### src/rtl/mult_err_accum.sv
// mult_err_accum: exact-vs-approximate multiplier error accumulator; define ERR_SIGNED_SUM_EN to add the signed sum_ed output
module mult_err_accum #(
    parameter int N_SAMPLES = 10000,
    parameter int W = 16
) (
    input  logic         clk,
    input  logic         rst_n,
    input  logic         start,
    input  logic         in_valid,
    output logic         in_ready,
    input  logic [W-1:0] exact,
    input  logic [W-1:0] apprx,
    output logic         busy,
    output logic         done,
    output logic [31:0]  sample_cnt,
    output logic [31:0]  err_cnt,
    output logic [39:0]  sum_ed_abs,
    output logic [W-1:0] max_ed
`ifdef ERR_SIGNED_SUM_EN
    ,
    output logic signed [40:0] sum_ed
`endif
);
    typedef enum logic [1:0] {IDLE, RUN, DONE} state_t;
    state_t state, state_n;
    logic clr, acc, last;
    logic signed [W:0] diff;
    logic [W-1:0] ed_abs;
    always_comb begin
        in_ready = state == RUN;
        busy     = state == RUN;
        done     = state == DONE;
        clr      = start && state != RUN;
        acc      = in_valid && state == RUN;
        last     = sample_cnt == 32'(N_SAMPLES - 1);
        diff     = signed'({1'b0, exact} - {1'b0, apprx});
        ed_abs   = W'(diff[W] ? -diff : diff);
        state_n  = clr ? RUN : (acc && last) ? DONE : state;
    end
    always_ff @(posedge clk or negedge rst_n) begin
        if (!rst_n) begin
            state      <= IDLE;
            sample_cnt <= '0;
            err_cnt    <= '0;
            sum_ed_abs <= '0;
            max_ed     <= '0;
`ifdef ERR_SIGNED_SUM_EN
            sum_ed     <= '0;
`endif
        end else begin
            state <= state_n;
            if (clr) begin
                sample_cnt <= '0;
                err_cnt    <= '0;
                sum_ed_abs <= '0;
                max_ed     <= '0;
`ifdef ERR_SIGNED_SUM_EN
                sum_ed     <= '0;
`endif
            end else if (acc) begin
                sample_cnt <= sample_cnt + 32'd1;
                err_cnt    <= (exact != apprx) ? err_cnt + 32'd1 : err_cnt;
                sum_ed_abs <= sum_ed_abs + 40'(ed_abs);
                max_ed     <= (ed_abs > max_ed) ? ed_abs : max_ed;
`ifdef ERR_SIGNED_SUM_EN
                sum_ed     <= sum_ed + 41'(diff);
`endif
            end
        end
    end
endmodule

### config.mk
export PLATFORM = asap7
export DESIGN_NAME = mult_err_accum
export DESIGN_NICKNAME = d
export VERILOG_FILES = /design/src/rtl/mult_err_accum.sv
export SDC_FILE = /design/constraint.sdc
export NUM_CORES = 1
export LEC_CHECK = 0
export BUFFER_PORTS_ARGS = -buffer_cell BUFx3_ASAP7_75t_R
export CAP_MARGIN = 0
export CORE_ASPECT_RATIO = 2
export CORE_MARGIN = 3
export CORE_UTILIZATION = 54
export CORNER = BC
export DETAILED_ROUTE_END_ITERATION = 12
export PLACE_DENSITY = 0.79
export SYNTH_ARGS = -nofsm -noshare
export SYNTH_HDL_FRONTEND = slang
export SYNTH_SLANG_ARGS = --single-unit
### constraint.sdc
# times in ps, capacitances in fF
create_clock -name clk -period 410 [get_ports clk]
set_input_delay 20.5 -clock clk [delete_from_list [all_inputs] [get_ports clk]]
set_output_delay 20.5 -clock clk [all_outputs]
set_load 5 [all_outputs]
Word-level counts from Yosys, hierarchy flattened
Cells that the tools add are included.
{"block": "totals", "out_inout_bits": 123, "word_cells": 38, "romBits": 0, "n_memories": 0, "ramBits": 0, "register_bits": 122, "latchBits": 0, "inputBits": 36}
{"block": "classes", "n_bitwise": 0, "mux": 13, "n_shift": 0, "add_sub_neg": 5, "n_reduce_logical": 9, "eq_ne": 5, "div": 0, "magnitude_cmp": 1, "mul": 0}
{"operator": "$mux W32", "n": 5}
{"operator": "$mux W40", "n": 2}
{"operator": "$add A32 B1 Y32 const B", "n": 2}
{"operator": "$mux W16", "n": 4}
{"operator": "$add A40 B16 Y40", "n": 1}
{"operator": "$eq A32 B14 Y1 const B", "n": 1}
{"operator": "$sub A16 B16 Y17", "n": 1}
{"operator": "$gt A16 B16 Y1", "n": 1}
{"operator": "$ne A16 B16 Y1", "n": 1}
{"operator": "$neg A16 Y16", "n": 1}
{"operator": "$reduce_bool A2 Y1", "n": 4}
{"operator": "$mux W2", "n": 2}
{"operator": "$reduce_and A2 Y1", "n": 2}
{"operator": "$logic_and A1 B1 Y1", "n": 3}
{"operator": "$eq A2 B1 Y1 const B", "n": 1}
{"operator": "$eq A2 B2 Y1 const B", "n": 1}
{"operator": "$ne A2 B1 Y1 const B", "n": 1}

Logic depth before layout (Yosys ltp)
Gate-level depths: netlist (run 1).
{"block": "logic_depth", "depth_word": 7, "mapped_depth": 22, "ltp_nobuf": 17}

Worst setup path before layout (run 1)
Ideal clock, no wire load.
{"block": "synth_path", "path_kind": "register to register", "start": "register state[1]", "end": "register err_cnt[31]", "arrival_time_ps": 450.6, "stages_incl_launch_ff": 16, "period_less_slack_ps": 465.4, "path_buffers": 1, "path_slack_ps": -55.4, "cell_sequence": "DFFASRHQNx1 -> INVx1 -> OR3x1 -> BUFx2 -> AND2x2 -> AO211x2 -> OR5x1 -> OR5x1 -> OR5x1 -> OR5x1 -> OR3x1 -> OR2x2 -> OR3x1 -> OR2x6 -> OAI21x1 -> AND3x2"}
{"block": "synth_between", "elab_chain_cells": 4, "elab_cells_between_ends": 8, "cone_classes": "eq/ne (2); mux (1); reduce/logical (5)"}
{"item": "from (decl)", "line": "25", "source": "state_t state, state_n;"}
{"item": "from (signal assigned)", "line": "51", "source": "state <= state_n;"}
{"item": "$ne A2 B1 Y1 or $eq A2 B1 Y1 (tied branches)", "line": "33, 34"}
{"item": "$logic_and A1 B1 Y1, on equally long branches", "line": "33, 34"}
{"item": "$reduce_bool A2 Y1 (no source line)"}
{"item": "$reduce_and A2 Y1 (no source line)"}
{"item": "to (signal assigned)", "line": "62", "source": "err_cnt <= (exact != apprx) ? err_cnt + 32'd1 : err_cnt;"}
{"item": "to (decl)", "line": "16", "source": "output logic [31:0] err_cnt,"}
Parallel ways exist; a longest one is shown, timed or not.
A chain may end at the register's enable or synchronous reset.

Worst setup path after layout (run 1)
{"block": "layout_path", "start": "register err_cnt[6]", "end": "register err_cnt[31]"}
{"block": "layout_between", "elab_chain_cells": 4}
{"item": "$add A32 B1 Y32", "line": "62"}
{"item": "$mux W32", "line": "62"}
{"item": "$mux W32", "line": "60", "source": "end else if (acc) begin"}
{"item": "$mux W32", "line": "52", "source": "if (clr) begin"}
No other way between the ends. The select of a mux whose other input is x is not followed.

==> results of run 1 <==
-- placed cells by master (no fill, tap or decap), drive strengths merged, types with 16 or more instances in the layout --
| master | netlist | layout |
|---|---|---|
| AOI21 | 23 | 23 |
| XNOR2 | 73 | 73 |
| AND3 | 115 | 115 |
| DFFASRHQN | 122 | 122 |
| OR5 | 16 | 16 |
| AO21 | 76 | 76 |
| OR3 | 92 | 92 |
| AND2 | 64 | 64 |
| OAI21 | 46 | 46 |
| TIEHI | 1 | 122 |
| OA21 | 50 | 50 |
| INV | 165 | 177 |
| NAND2 | 76 | 76 |
| MAJ | 21 | 21 |
| AND4 | 32 | 32 |
| OA211 | 32 | 32 |
| OR2 | 36 | 36 |
| OR4 | 47 | 47 |
| BUF | 56 | 370 |
| NOR2 | 18 | 18 |
-- per-layer routing --
| metal | GRT usage | wire (um) | vias up |
|---|---|---|---|
| M3 | 0.2200 | 2428 | 831 |
| M1 | - | - | 5362 |
| M7 | 0 | 0 | - |
| M5 | 0.02181 | 120 | 0 |
| M6 | 0 | 0 | 0 |
| M4 | 0.03585 | 465 | 86 |
| M2 | 0.1622 | 1311 | 7623 |
-- worst max-delay path, cell delays in order (launching register included) --
cell                     delay, ps
DFFASRHQNx1_ASAP7_75t_R         43
OR4x1_ASAP7_75t_R               34
OR3x1_ASAP7_75t_R               30
OR5x1_ASAP7_75t_R               39
OR5x1_ASAP7_75t_R               39
OR5x1_ASAP7_75t_R               35
OR5x1_ASAP7_75t_R               34
OR3x1_ASAP7_75t_R               29
OR2x2_ASAP7_75t_R               20
OR3x2_ASAP7_75t_R               28
OR2x6_ASAP7_75t_R               21
OAI21x1_ASAP7_75t_R              9
AND3x2_ASAP7_75t_R              22
-- cells in the mapped netlist (32+ instances only) --
library cell	number
OAI21x1_ASAP7_75t_R	46
XNOR2x2_ASAP7_75t_R	70
OR3x1_ASAP7_75t_R	92
AO21x1_ASAP7_75t_R	76
NAND2x1_ASAP7_75t_R	76
OR2x2_ASAP7_75t_R	35
AND2x2_ASAP7_75t_R	64
DFFASRHQNx1_ASAP7_75t_R	122
AND3x1_ASAP7_75t_R	114
OA211x2_ASAP7_75t_R	32
BUFx2_ASAP7_75t_R	48
INVx1_ASAP7_75t_R	165
OA21x2_ASAP7_75t_R	50
OR4x1_ASAP7_75t_R	47
-- sequential cells by signal, summed over array words and instances, names as in the netlist --
signal and flops:
sum_ed_abs 40, err_cnt 32, sample_cnt 32, max_ed 16, state 2
-- metrics by stage --
stage          total power, mW  std cells
2_1_floorplan            2.317       1412
3_3_place_gp             2.884       1878
3_5_place_dp             2.909       1878
4_1_cts                  3.580       1916
5_1_grt                  3.685       1918
6_report                 3.577       1918
-- final cells by class --
cell class | instances | area (um2) | share of cell area
clock buffers | 20 | 5.890 | 0.02820
clock inverters | 12 | 1.094 | 0.005235
inverters | 165 | 7.334 | 0.03511
multi-input cells | 947 | 106.2 | 0.5084
flip-flops and latches | 122 | 46.25 | 0.2214
well taps | 180 | 5.249 | 0.02513
tie cells | 122 | 5.336 | 0.02554
repair buffers | 350 | 31.54 | 0.1510
-- worst paths after layout --
kind	end	startpoint
hold / removal	sum_ed_abs[5]	in_valid
setup reg to reg	err_cnt[31]	err_cnt[6]
min in group asynchronous	sample_cnt[6]	rst_n
hold reg to reg	err_cnt[26]	err_cnt[26]
max in group asynchronous	max_ed[5]	rst_n
setup / recovery	err_cnt[31]	err_cnt[6]
-- kinds of logic after synthesis --
| family | synth area share |
|---|---|
| buffers and inverters | 0.07011 |
| adders and majority gates | 0.01808 |
| and+or+nand+nor | 0.2979 |
| other | 0.0002673 |
| DFF | 0.2826 |
| AOI/OAI and AO/OA | 0.2485 |
| xor gates and xnor gates | 0.08258 |
-- where the power goes --
part	internal, mW	leakage (nW)	switching (mW)
registers	0.567	14.4	0.167
logic	1.11	109	1.06
clock network	0.428	6.74	0.242
total	2.10	130	1.47
-- repair_timing --
| action | in CTS | in global routing |
|---|---|---|
| hold buffers | 5 | 0 |
| resized for setup | 0 | 1 |
| hold endpoints to repair | 6 | 0 |
| cloned | 0 | 0 |
| endpoints found under the setup margin | 2 | 2 |
| setup buffers | 1 | 2 |
| pin swaps | 1 | 4 |
==> results by stage, run 1 <==
Finish:
- The repair_antennas step left the layout with diodes totalling 0.
- Measured on the finished design, the core utilization comes to 0.7013.
- The net count of the finished layout is ~1800.
- In the final layout, the share of cells above drive strength 1 is 0.4120.
- The filler cell count in the final layout is ~1600.
- From synthesis to final layout, the design area changed by 27.64%.
- With fillers left out, the area of the finished cells amounts to between 200 and 250 um2.

Run:
- Max-cap violations in this run came to 0.

Pwr:
- For this design the ratio of total power to cell area is between 15000 and 20000 nW/um2.
- The worst ir drop on vdd is 6781 uV.
- In this run the static leakage power is ~130 nW.

Critical path:
- The path type of the worst setup path is register to register.
- Setup slack on the worst reg-to-reg path comes out at approximately 5.6 ps.
- The worst path required time is roughly 450 ps.
- The depth of the most critical reg-to-reg path is 12.
- Along the worst path, the maximum fanout reaches 4.
- The kind of end point of the critical path is a register.
- The data arrival at the endpoint of the critical path is ~450 ps.
- The type of element launching the critical path is a register.

Worst hold path:
- The worst hold path was traced through 4 stages.
- The path class of the tightest hold or removal check is input port to register.

Logic synthesis:
- Of the post-synthesis cell area, the dominant cell type holds 0.2826.
- Among all flip-flop cells after synthesis, the most frequent one is DFFASRHQNx1_ASAP7_75t_R.
- After technology mapping, the gate count stands at 1291.
- The number of warnings printed during yosys synthesis is 1.
- After synthesis, the cell types taking the most area are DFFASRHQNx1_ASAP7_75t_R (28%), XNOR2x2_ASAP7_75t_R (6.9%), AND3x1_ASAP7_75t_R (6.1%).
- In this run, synthesis produced a sequential element count of roughly 120.
- The average instance in the mapped netlist occupies 0.1268 um2.
- Summing every instance area after synthesis gives approximately 160 um2.
- The fraction of synthesis flops using an asynchronous set or reset pin is 1.000.
- After synthesis, the netlist uses 45 different library cells.
- The leading area contributor after synthesis is DFFASRHQNx1_ASAP7_75t_R.
- The post-synthesis sequential area ratio is 0.2826.

STA:
- The smallest clock period supported by the final layout is computed as just over 400 ps.
- In the final timing run, aggregate negative setup slack is 0 ps.
- Across all hold checks on the routed design, the worst slack comes to ~7 ps.
- The worst path setup slack after routing is 5.640 ps.
- The worst pin sits at a relative slew slack of 0.1442.
- Setup repair after global routing left no endpoint under its margin.
- The post-route clock period utilization is 0.9862.
- Setup violations remaining at the end of the flow were counted as 0.
- The transition at the pin with the smallest max-transition slack is between 200 and 300 ps.
- The final max-slew violation count is 0.
- The achievable frequency is approximately 2500 MHz.
- The clock arrives with 6.542 ps of skew.
- The final hold violation count is 0.

Route:
- In the routed layout, each cell is associated on average with a via count of roughly 7.2.
- The routed layout has 13902 vias.
- The violation count after the first detailed-routing iteration is 290.
- The first detailed-routing pass ran for 4 iterations.
- The number of design rule violations left after detail routing is 0.
- The routed design has between 4 and 5 mm of wire.
- The remaining number of nets flagged by the antenna check after routing is 0.
- Dividing the detail-routed wire length by the instance count gives 2.255 um.

Die:
- The site row count is 90.
- The floorplan step set the die height to about 31 um.
- The initial utilization of the core area, before any placement, comes to 0.5494.
- The die covers 560.7 um2.
- The die is ~18 um wide.
- The number of placed I/O pins is roughly 160.
- The area of the core is slightly below 300 um2.

Global route:
- The total global-route track usage is 0.09190.
- The global-route wire length before repair is 6.744 mm.
- The largest net degree at the start of global routing is 81.
- After global routing the overflow that remains totals 0.
- The number of global-route vias before repair is between 10000 and 15000.

Clock network:
- The root buffer cell is BUFx8_ASAP7_75t_R.
- Clock latency on the worst-skew pair, taken at its later pin, is between 60 and 70 ps.
- Counting along the longest clock path gives a buffer depth of 2.
- The clock sink total is 122.
- The number of H-tree levels is 4.
- The clock tree from TritonCTS is done.
- The number of CTS-inserted buffers is 17.
- Clock-pin slew was measured on the worst setup and hold paths at just under 10 ps.

Placed design:
- Routability-driven placement finished with a final weighted congestion of between 0.6 and 0.7.
- The post-place setup slack is -40.07 ps.
- Buffers placed on the I/O ports in this run total 158.
- The standard cell area after detailed placement is 201.3 um2.
- The wire-length estimate of the detail-placed layout is about 3.6 mm.

Status:
- The flow ran to the end, and the final reports show no timing, DRC or antenna violations.
No activity file was read; power rests on OpenSTA's default activity.
==> run 2: changes to the inputs <==
--- a/config.mk
+++ b/config.mk
@@ -5,6 +5,7 @@
 export SDC_FILE = /design/constraint.sdc
 export NUM_CORES = 1
 export LEC_CHECK = 0
+export ABC_AREA = 1
 export BUFFER_PORTS_ARGS = -buffer_cell BUFx3_ASAP7_75t_R
 export CAP_MARGIN = 0
 export CORE_ASPECT_RATIO = 2
==> run 2 against run 1 <==
Clock power up 2%. Fmax up 9.3%. Via count shrank 5.9%. Synthesized cell count rose by 8.3%. Combinational power decreased by 9.2%. Total power decreased by 6.8%. Worst hold slack got worse by 3.0 ps. Utilization shrank 2.9 points. Sequential share of layout area up 0.40 points. Routed wire length fell by 4.7%. Synthesized area grew 2.9%. Critical path depth is 5 higher. Largest cell class unchanged.
==> results by stage, run 2 <==
Run:
- The number of maximum-capacitance violations came to 0 (unchanged).

Logic synthesis:
- The top-area cell type share of the netlist area is 0.2747 (was 0.2826).
- The average instance area after synthesis is 0.1204 um2 (was 0.1268 um2).
- The number of warnings printed during yosys synthesis is 1 (unchanged).
- The fraction of synthesis flops using an asynchronous set or reset pin is 1.000 (unchanged).
- The synthesized instance count is 1398 (was 1291).
- The post-synthesis sequential area ratio is 0.2747 (was 0.2826).
- The leading cell type by number of instances after synthesis was INVx1_ASAP7_75t_R (unchanged).
- The primary flip-flop cell chosen by synthesis mapping is DFFASRHQNx1_ASAP7_75t_R (unchanged).
- The number of distinct library cell variants in the gate-level netlist after synthesis was 46 (was 45).
- The area of the mapped netlist was 168.4 um2 (was 163.7 um2).
- The leading area contributor after synthesis is DFFASRHQNx1_ASAP7_75t_R (unchanged).
- The synthesized flop and latch total is 122 (unchanged).
- Leading cell types by total area after synthesis: DFFASRHQNx1_ASAP7_75t_R (27%), OAI21x1_ASAP7_75t_R (9.1%), NOR2x1_ASAP7_75t_R (8.7%) (was DFFASRHQNx1_ASAP7_75t_R (28%), XNOR2x2_ASAP7_75t_R (6.9%), AND3x1_ASAP7_75t_R (6.1%)).
- Most frequent cells after synthesis: INVx1_ASAP7_75t_R (233), NOR2x1_ASAP7_75t_R (168), NAND2x1_ASAP7_75t_R (152), OAI21x1_ASAP7_75t_R (132), DFFASRHQNx1_ASAP7_75t_R (122) (was INVx1_ASAP7_75t_R (165), DFFASRHQNx1_ASAP7_75t_R (122), AND3x1_ASAP7_75t_R (114), OR3x1_ASAP7_75t_R (92)).

Route:
- The number of design rule violations left after detail routing is 0 (unchanged).
- The remaining number of nets flagged by the antenna check after routing came to 0 (unchanged).
- The wire length the detailed router placed on M2 is 1.244 mm (was 1.311 mm).
- The violation count after the first detailed-routing iteration was 170 (was 290).
- The average wire length per cell after detail routing is 2.126 um (was 2.255 um).
- The average via count per standard cell came to 6.744 (was 7.248).
- The wire length on M4 is 456 um (was 465 um).
- The top routing layer in use is M5 (unchanged).
- The wire length on M3 is 2.342 mm (was 2.428 mm).
- The detailed-route wire length is 4.122 mm (was 4.325 mm).
- The total iterations of the first detailed-routing run came to 4 (unchanged).
- The routed via count came to 13077 (was 13902).

Die:
- The number of placed I/O pins is 159 (unchanged).
- The site row count came to 91 (was 90).
- The height of the chip came to 30.97 um (was 30.62 um).
- The width of the chip was 18.49 um (was 18.31 um).
- The area of the core is 305.2 um2 (was 297.9 um2).
- The initial standard-cell utilization of the core is 0.5518 (was 0.5494).
- The full die area is 572.5 um2 (was 560.7 um2).

STA:
- RSZ-0062 raised after global routing: false (unchanged).
- The final max-slew violation count came to 0 (unchanged).
- The final critical-path required period is 369.9 ps (was 404.4 ps).
- The final worst clock skew was 7.104 ps (was 6.542 ps).
- The count of endpoints failing setup in the final report is 0 (unchanged).
- The achievable frequency was 2703 MHz (was 2473 MHz).
- The final hold violation count came to 0 (unchanged).
- The relative slew slack came to 0.6050 (was 0.1442).
- The final setup TNS is 0 ps (unchanged).
- The transition at the pin with the smallest max-transition slack came to 126.4 ps (was 273.8 ps).
- The hold slack came to 4.031 ps (was 7.027 ps).
- The post-route clock period utilization is 0.9023 (was 0.9862).

Global route:
- The number of global-route vias before repair is 12532 (was 13263).
- The largest net degree at the start of global routing is 66 (was 81).
- The total congestion overflow is 0 (unchanged).
- The global-route wire length before repair came to 6.390 mm (was 6.744 mm).
- The total global-route track usage was 0.08652 (was 0.09190).

Clock network:
- The root buffer cell is BUFx8_ASAP7_75t_R (unchanged).
- The number of CTS-inserted buffers is 17 (unchanged).
- The clock sink total came to 122 (unchanged).
- The number of gates given a new drive strength after cts is 0 (unchanged).
- The clock tree from TritonCTS is done (unchanged).
- The clock latency at the later pin of the worst-skew pair is 62 ps (was 61 ps).
- The number of buffers inserted for hold repair after clock tree synthesis came to 4 (was 5).
- The maximum number of buffers from clock root to sink was 2 (unchanged).
- The register clock-pin slew on the reported worst setup and hold paths is 10 ps (about the same).
- The post-CTS setup buffer count is 0 (was 1).
- The number of H-tree levels is 4 (unchanged).

Pwr:
- The total net switching power is 1.590 mW (was 1.472 mW).
- The internal power is 1.742 mW (was 2.105 mW).
- The part of the total power dissipated in the clock network is 0.206 (was 0.187).
- The sequential power share was 0.203 (was 0.205).
- The leakage power total is 122.1 nW (was 129.8 nW).
- The switching portion of total power is 0.4772 (was 0.4115).
- The combinational share of power is 0.592 (was 0.607).
- The post-layout total power is 3.333 mW (was 3.577 mW).
- The worst ir drop on vdd is 5089 uV (was 6781 uV).
- The power density normalized to cell area came to 16250 nW/um2 (was 17120 nW/um2).

Finish:
- The filler cell count in the final layout is 1746 (was 1584).
- The layout overhead on the synthesized area was 21.84% (was 27.64%).
- Regs by FF count: sum_ed_abs (40), err_cnt (32), sample_cnt (32) (unchanged).
- The number of standard cells in the layout, taps in and fillers out is 1939 (was 1918).
- The most common library cell in the layout ignoring fill and taps is INVx1_ASAP7_75t_R (was BUFx3_ASAP7_75t_R).
- The post-layout instance area is 205.2 um2 (was 208.9 um2).
- The area of all sequential standard cells came to 46.25 um2 (unchanged).
- The multi-input combinational cell area was 107.8 um2 (was 106.2 um2).
- The antenna cell count is 0 (unchanged).
- The flip-flop count of the largest register after layout is 40 (unchanged).
- The fraction of final layout cells sized beyond drive strength 1 was 0.2618 (was 0.4120).
- The total number of nets in the final design is 1781 (was 1762).
- Commonest cells after routing, fill and taps aside: INVx1_ASAP7_75t_R (231), BUFx3_ASAP7_75t_R (223), NOR2x1_ASAP7_75t_R (166), NAND2x1_ASAP7_75t_R (152), OAI21x1_ASAP7_75t_R (132) (was BUFx3_ASAP7_75t_R (328), INVx1_ASAP7_75t_R (163), DFFASRHQNx1_ASAP7_75t_R (122), TIEHIx1_ASAP7_75t_R (122), AND3x1_ASAP7_75t_R (114)).
- The largest register by flop count is sum_ed_abs (unchanged).

Critical path:
- The worst-path maximum fanout is 7 (was 4).
- The peak per-stage delay on the critical path is 47 ps (was 43 ps).
- The standard cell with the maximum stage delay on the critical path is DFFASRHQNx1_ASAP7_75t_R (unchanged).
- The path type of the worst setup path is register to register (unchanged).
- The worst path required time is 455 ps (was 453 ps).
- The data arrival at the endpoint of the critical path is 415 ps (was 447 ps).
- The slack of the worst reg-to-reg path is 40 ps (was 6 ps).
- The kind of end point of the critical path is a register (unchanged).
- Cells traversed along the worst timing path: INVx1 -> OA21x2 -> NOR2x1 -> INVx1 -> OA21x2 -> AND3x1 -> AND3x1 -> AND2x2 -> NAND2x1 -> NOR2x1 -> NAND3x1 -> NOR2x1 -> NAND2x1 -> NOR2x1 -> NAND2x1 -> NAND2x1 -> AND3x1 (was OR4x1 -> OR3x1 -> OR5x1 -> OR5x1 -> OR5x1 -> OR5x1 -> OR3x1 -> OR2x2 -> OR3x2 -> OR2x6 -> OAI21x1 -> AND3x2).
- The type of element launching the critical path was a register (unchanged).

Placed design:
- The number of placed instances with taps included is 1902 (was 1878).
- The port buffer count is 158 (unchanged).
- The standard cell area after detailed placement was 197.1 um2 (was 201.3 um2).
- The placed wire-length estimate after detailed placement was 3.483 mm (was 3.613 mm).
- The routability-driven placement congestion ratio came to 0.6016 (was 0.6501).

Status:
- Run status: finished clean (unchanged).

Worst hold path:
- The class of the worst hold path was input port to register (unchanged).
-- run 2: changes by cell type after synthesis, moves of 39 or more --
| cell | before | now |
|---|---|---|
| AND3x1_ASAP7_75t_R | 114 | 73 |
| AOI21x1_ASAP7_75t_R | 23 | 116 |
| INVx1_ASAP7_75t_R | 165 | 233 |
| NAND2x1_ASAP7_75t_R | 76 | 152 |
| NOR2x1_ASAP7_75t_R | 18 | 168 |
| OAI21x1_ASAP7_75t_R | 46 | 132 |
| OR3x1_ASAP7_75t_R | 92 | 2 |
| OR4x1_ASAP7_75t_R | 47 | 8 |
| XNOR2x2_ASAP7_75t_R | 70 | 17 |
-- run 2: routing by layer --
layer	vias up	track usage
M1	5136	-
M2	7227	0.1531
M3	630	0.2062
M4	84	0.03792
M5	0	0.01649
M6	0	0
M7	-	0
-- run 2: power groups by stage --
stage                     registers (mW)  clock network, mW  logic, mW
after floorplan                    0.655                  0       1.50
after global placement             0.679                  0       1.96
after detailed placement           0.681                  0       1.98
after CTS                          0.675              0.689       1.98
after global routing               0.683              0.704       2.06
final                              0.675              0.685       1.97
-- run 2: cell families after synthesis --
family / after synthesis / synth area share
AO/OA/AOI/OAI: 361 / 0.2437
XOR/XNOR: 55 / 0.05273
adder cells (fa/ha/maj): 7 / 0.005888
buffers and inverters: 279 / 0.08572
flip-flops: 122 / 0.2747
other: 1 / 0.0002598
AND/OR/NAND/NOR: 573 / 0.3370
-- run 2: area by class of cell --
class,count,area share
multi-input combinational,996,0.5256
sequential,122,0.2254
timing repair buffer,240,0.1054
inverter,245,0.05415
clock buffer,19,0.02814
tie,122,0.02601
tap,182,0.02587
clock inverter,13,0.009381
-- run 2: final timing paths --
path	startpoint	endpoint	cells past startpoint
setup / recovery	state[1]	err_cnt[20]	17
hold / removal	in_valid	sample_cnt[2]	4
hold reg to reg	max_ed[6]	max_ed[6]	1
max in group asynchronous	rst_n	sum_ed_abs[6]	5
setup reg to reg	state[1]	err_cnt[20]	17
min in group asynchronous	rst_n	sample_cnt[24]	5
-- run 2: critical path: cells and delay by family (launching register included) --
family	cells	cell delay, ps
AND/OR/NAND/NOR	13	220
AO/OA/AOI/OAI	2	52
flip-flops	1	47
buffers and inverters	2	29
-- run 2: through the flow --
step                        util  worst slack [ps]
after floorplan                -           -0.9538
final                     0.6723             40.06
after detailed placement  0.6459            -13.25
after CTS                 0.6721             40.32
after global routing      0.6723             24.98
after global placement    0.6459            -9.925
==> run 3: changes to the inputs <==
--- a/config.mk
+++ b/config.mk
@@ -12,6 +12,7 @@
 export CORE_MARGIN = 3
 export CORE_UTILIZATION = 54
 export CORNER = BC
+export CTS_BUF_LIST = BUFx16f_ASAP7_75t_R
 export DETAILED_ROUTE_END_ITERATION = 12
 export PLACE_DENSITY = 0.79
 export SYNTH_ARGS = -nofsm -noshare
==> run 3 against run 2 <==
The run now ends with hold timing unresolved. Sequential cell count is the same. Total power shrank 0.76%. Count of clock-buffer cells in the layout shrank 2. Worst setup slack lost 12 ps. Final area shrank 0.17%. Highest routed layer unchanged.
==> results by stage, run 3 (synthesis gave the netlist of run 2 again) <==
Finish:
- The flip-flop count of the largest register after layout came to 40 (unchanged).
- The total number of nets in the final design is 1779 (was 1781).
- The largest register by flop count is sum_ed_abs (unchanged).
- The fraction of final layout cells sized beyond drive strength 1 came to 0.2610 (was 0.2618).
- Commonest cells after routing, fill and taps aside: INVx1_ASAP7_75t_R (231), BUFx3_ASAP7_75t_R (223), NOR2x1_ASAP7_75t_R (166), NAND2x1_ASAP7_75t_R (152), OAI21x1_ASAP7_75t_R (132) (unchanged).
- The layout overhead on the synthesized area is 21.63% (was 21.84%).
- Regs by FF count: sum_ed_abs (40), err_cnt (32), sample_cnt (32) (unchanged).
- The antenna cell count is 0 (unchanged).
- The most common library cell in the layout ignoring fill and taps is INVx1_ASAP7_75t_R (unchanged).
- The post-layout instance area was 204.8 um2 (was 205.2 um2).

STA:
- The final max-slew violation count is 0 (unchanged).
- The post-route clock period utilization is 0.9311 (was 0.9023).
- The final worst clock skew was 8.645 ps (was 7.104 ps).
- The achievable frequency is 2619 MHz (was 2703 MHz).
- The hold slack was -0.3790 ps (was 4.031 ps).
- The final hold violation count is 1 (was 0).
- The final critical-path required period was 381.8 ps (was 369.9 ps).
- RSZ-0062 raised after global routing: false (unchanged).
- The count of endpoints failing setup in the final report is 0 (unchanged).
- The relative slew slack is 0.5947 (was 0.6050).
- The transition at the pin with the smallest max-transition slack is 129.7 ps (was 126.4 ps).

Clock network:
- The root buffer cell was BUFx16f_ASAP7_75t_R (was BUFx8_ASAP7_75t_R).
- The maximum number of buffers from clock root to sink is 2 (unchanged).
- The number of H-tree levels is 4 (unchanged).
- The number of CTS-inserted buffers came to 17 (unchanged).
- The post-CTS setup buffer count came to 0 (unchanged).
- The register clock-pin slew on the reported worst setup and hold paths is 9 ps (was 10 ps).
- The clock latency at the later pin of the worst-skew pair came to 51 ps (was 62 ps).
- The clock sink total is 122 (unchanged).
- The clock tree from TritonCTS is done (unchanged).
- The number of gates given a new drive strength after cts is 0 (unchanged).

Critical path:
- The path type of the worst setup path is input port to register (was register to register).
- The worst path required time is 439 ps (was 455 ps).
- The worst-path maximum fanout was 9 (was 7).
- The data arrival at the endpoint of the critical path is 411 ps (was 415 ps).
- The type of element launching the critical path is an input port (was register).
- The kind of end point of the critical path was a register (unchanged).

Status:
- The checks that failed: hold timing.
- Run status: finished, violations left (was finished clean).

Worst hold path:
- The class of the worst hold path was input port to asynchronous set/reset pin (was input port to register).

Run:
- The number of maximum-capacitance violations was 0 (unchanged).

Pwr:
- The power density normalized to cell area was 16150 nW/um2 (was 16250 nW/um2).
- The leakage power total is 121.8 nW (was 122.1 nW).
- The post-layout total power is 3.307 mW (was 3.333 mW).
- The worst ir drop on vdd is 5797 uV (was 5089 uV).

Global route:
- The global-route wire length before repair came to 6.391 mm (was 6.390 mm).
- The total global-route track usage came to 0.08655 (was 0.08652).
- The number of global-route vias before repair is 12527 (was 12532).
- The largest net degree at the start of global routing is 66 (unchanged).
- The total congestion overflow is 0 (unchanged).

Die:
- The area of the core came to 305.2 um2 (unchanged).
- The initial standard-cell utilization of the core is 0.5518 (unchanged).
- The width of the chip came to 18.49 um (unchanged).
- The number of placed I/O pins is 159 (unchanged).
- The height of the chip was 30.97 um (unchanged).
- The full die area was 572.5 um2 (unchanged).
- The site row count is 91 (unchanged).

Route:
- The detailed-route wire length is 4.105 mm (was 4.122 mm).
- The total iterations of the first detailed-routing run is 4 (unchanged).
- The routed via count is 13055 (was 13077).
- The number of design rule violations left after detail routing is 0 (unchanged).
- The remaining number of nets flagged by the antenna check after routing is 0 (unchanged).
- The violation count after the first detailed-routing iteration was 174 (was 170).
- The average via count per standard cell is 6.740 (was 6.744).
- The average wire length per cell after detail routing is 2.119 um (was 2.126 um).

Placed design:
- The placed wire-length estimate after detailed placement was 3.483 mm (unchanged).
- The standard cell area after detailed placement was 197.1 um2 (unchanged).
- The routability-driven placement congestion ratio came to 0.6016 (unchanged).
- The port buffer count is 158 (unchanged).
==> run 3: cell count changes in the layout (fill, tap and decap cells not counted) <==
cell                 previous run  this run
INVx2_ASAP7_75t_R               6         8
BUFx2_ASAP7_75t_R               5         3
BUFx8_ASAP7_75t_R               1         0
BUFx12_ASAP7_75t_R              2         0
BUFx16f_ASAP7_75t_R            16        17
==> run 3: where the power goes <==
part | total, mW | switching (mW) | internal [mW]
sequential | 0.676 | 0.130 | 0.545
combinational | 1.97 | 1.20 | 0.769
clock | 0.660 | 0.257 | 0.403
total | 3.31 | 1.59 | 1.72
==> run 3: metal layers <==
layer / vias to the layer above / GRT usage / routed length [um]
M4: 82 / 0.03745 / 457
M5: 0 / 0.01628 / 76
M2: 7186 / 0.1539 / 1238
M6: 0 / 0 / 0
M3: 655 / 0.2061 / 2332
M7: - / 0 / 0
M1: 5132 / - / -
==> run 3: final cells by class <==
type | instances | area (um2)
Inverter | 245 | 11.11
Clock inverter | 15 | 2.041
Tie cell | 122 | 5.336
Tap cell | 182 | 5.307
Clock buffer | 17 | 5.453
Sequential cell | 122 | 46.25
Multi-Input combinational cell | 996 | 107.8
Fill cell | 1747 | 100.4
Timing Repair Buffer | 238 | 21.48
==> run 3: per-stage QoR <==
step | TNS [ps] | hold slack [ps] | worst slack (ps) | utilization | instances
final | 0 | -0.3790 | 28.23 | 0.6711 | 1937
after global routing | 0 | 1.287 | 14.96 | 0.6711 | 1937
after CTS | 0 | 0.4621 | 34.05 | 0.6711 | 1937
after detailed placement | -316.5 | 32.52 | -13.25 | 0.6459 | 1902
after global placement | -137.5 | 33.11 | -9.925 | 0.6459 | 1902
after floorplan | -0.9538 | 3.597 | -0.9538 | - | 1519
==> run 3: path summary, 6_finish.rpt <==
kind                       startpoint        endpoint  slack, ps  cells after the start
setup / recovery             apprx[0]  sum_ed_abs[39]         28                     23
hold reg to reg             max_ed[6]       max_ed[6]         40                      1
max in group asynchronous       rst_n   sum_ed_abs[0]        363                      3
setup reg to reg             state[1]     err_cnt[20]         42                     17
hold / removal                  rst_n  sample_cnt[24]       -0.4                      3
min in group clk             in_valid   sample_cnt[2]         15                      4
==> run 3: timing repair <==
item                                   CTS  global route
endpoints found under the hold margin   31             0
hold buffers                             3             0
setup endpoints to repair                0             0
==> run 3: critical path: stages <==
cell                 delay (ps)
BUFx3_ASAP7_75t_R            13
INVx4_ASAP7_75t_R             6
NOR2x2_ASAP7_75t_R           10
FAx1_ASAP7_75t_R             20
INVx1_ASAP7_75t_R            20
NOR2x1_ASAP7_75t_R           12
OAI21x1_ASAP7_75t_R          17
OAI21x1_ASAP7_75t_R          18
AOI21x1_ASAP7_75t_R          22
BUFx6f_ASAP7_75t_R           22
OAI21x1_ASAP7_75t_R          32
NAND2x2_ASAP7_75t_R          26
NAND3x1_ASAP7_75t_R          14
NAND2x1_ASAP7_75t_R          20
NOR2x1_ASAP7_75t_R           18
BUFx3_ASAP7_75t_R            18
AOI21x1_ASAP7_75t_R          12
OAI21x1_ASAP7_75t_R          14
NAND3x1_ASAP7_75t_R          18
AOI21x1_ASAP7_75t_R          17
NAND2x1_ASAP7_75t_R          15
OAI21x1_ASAP7_75t_R           9
NOR2x1_ASAP7_75t_R           10
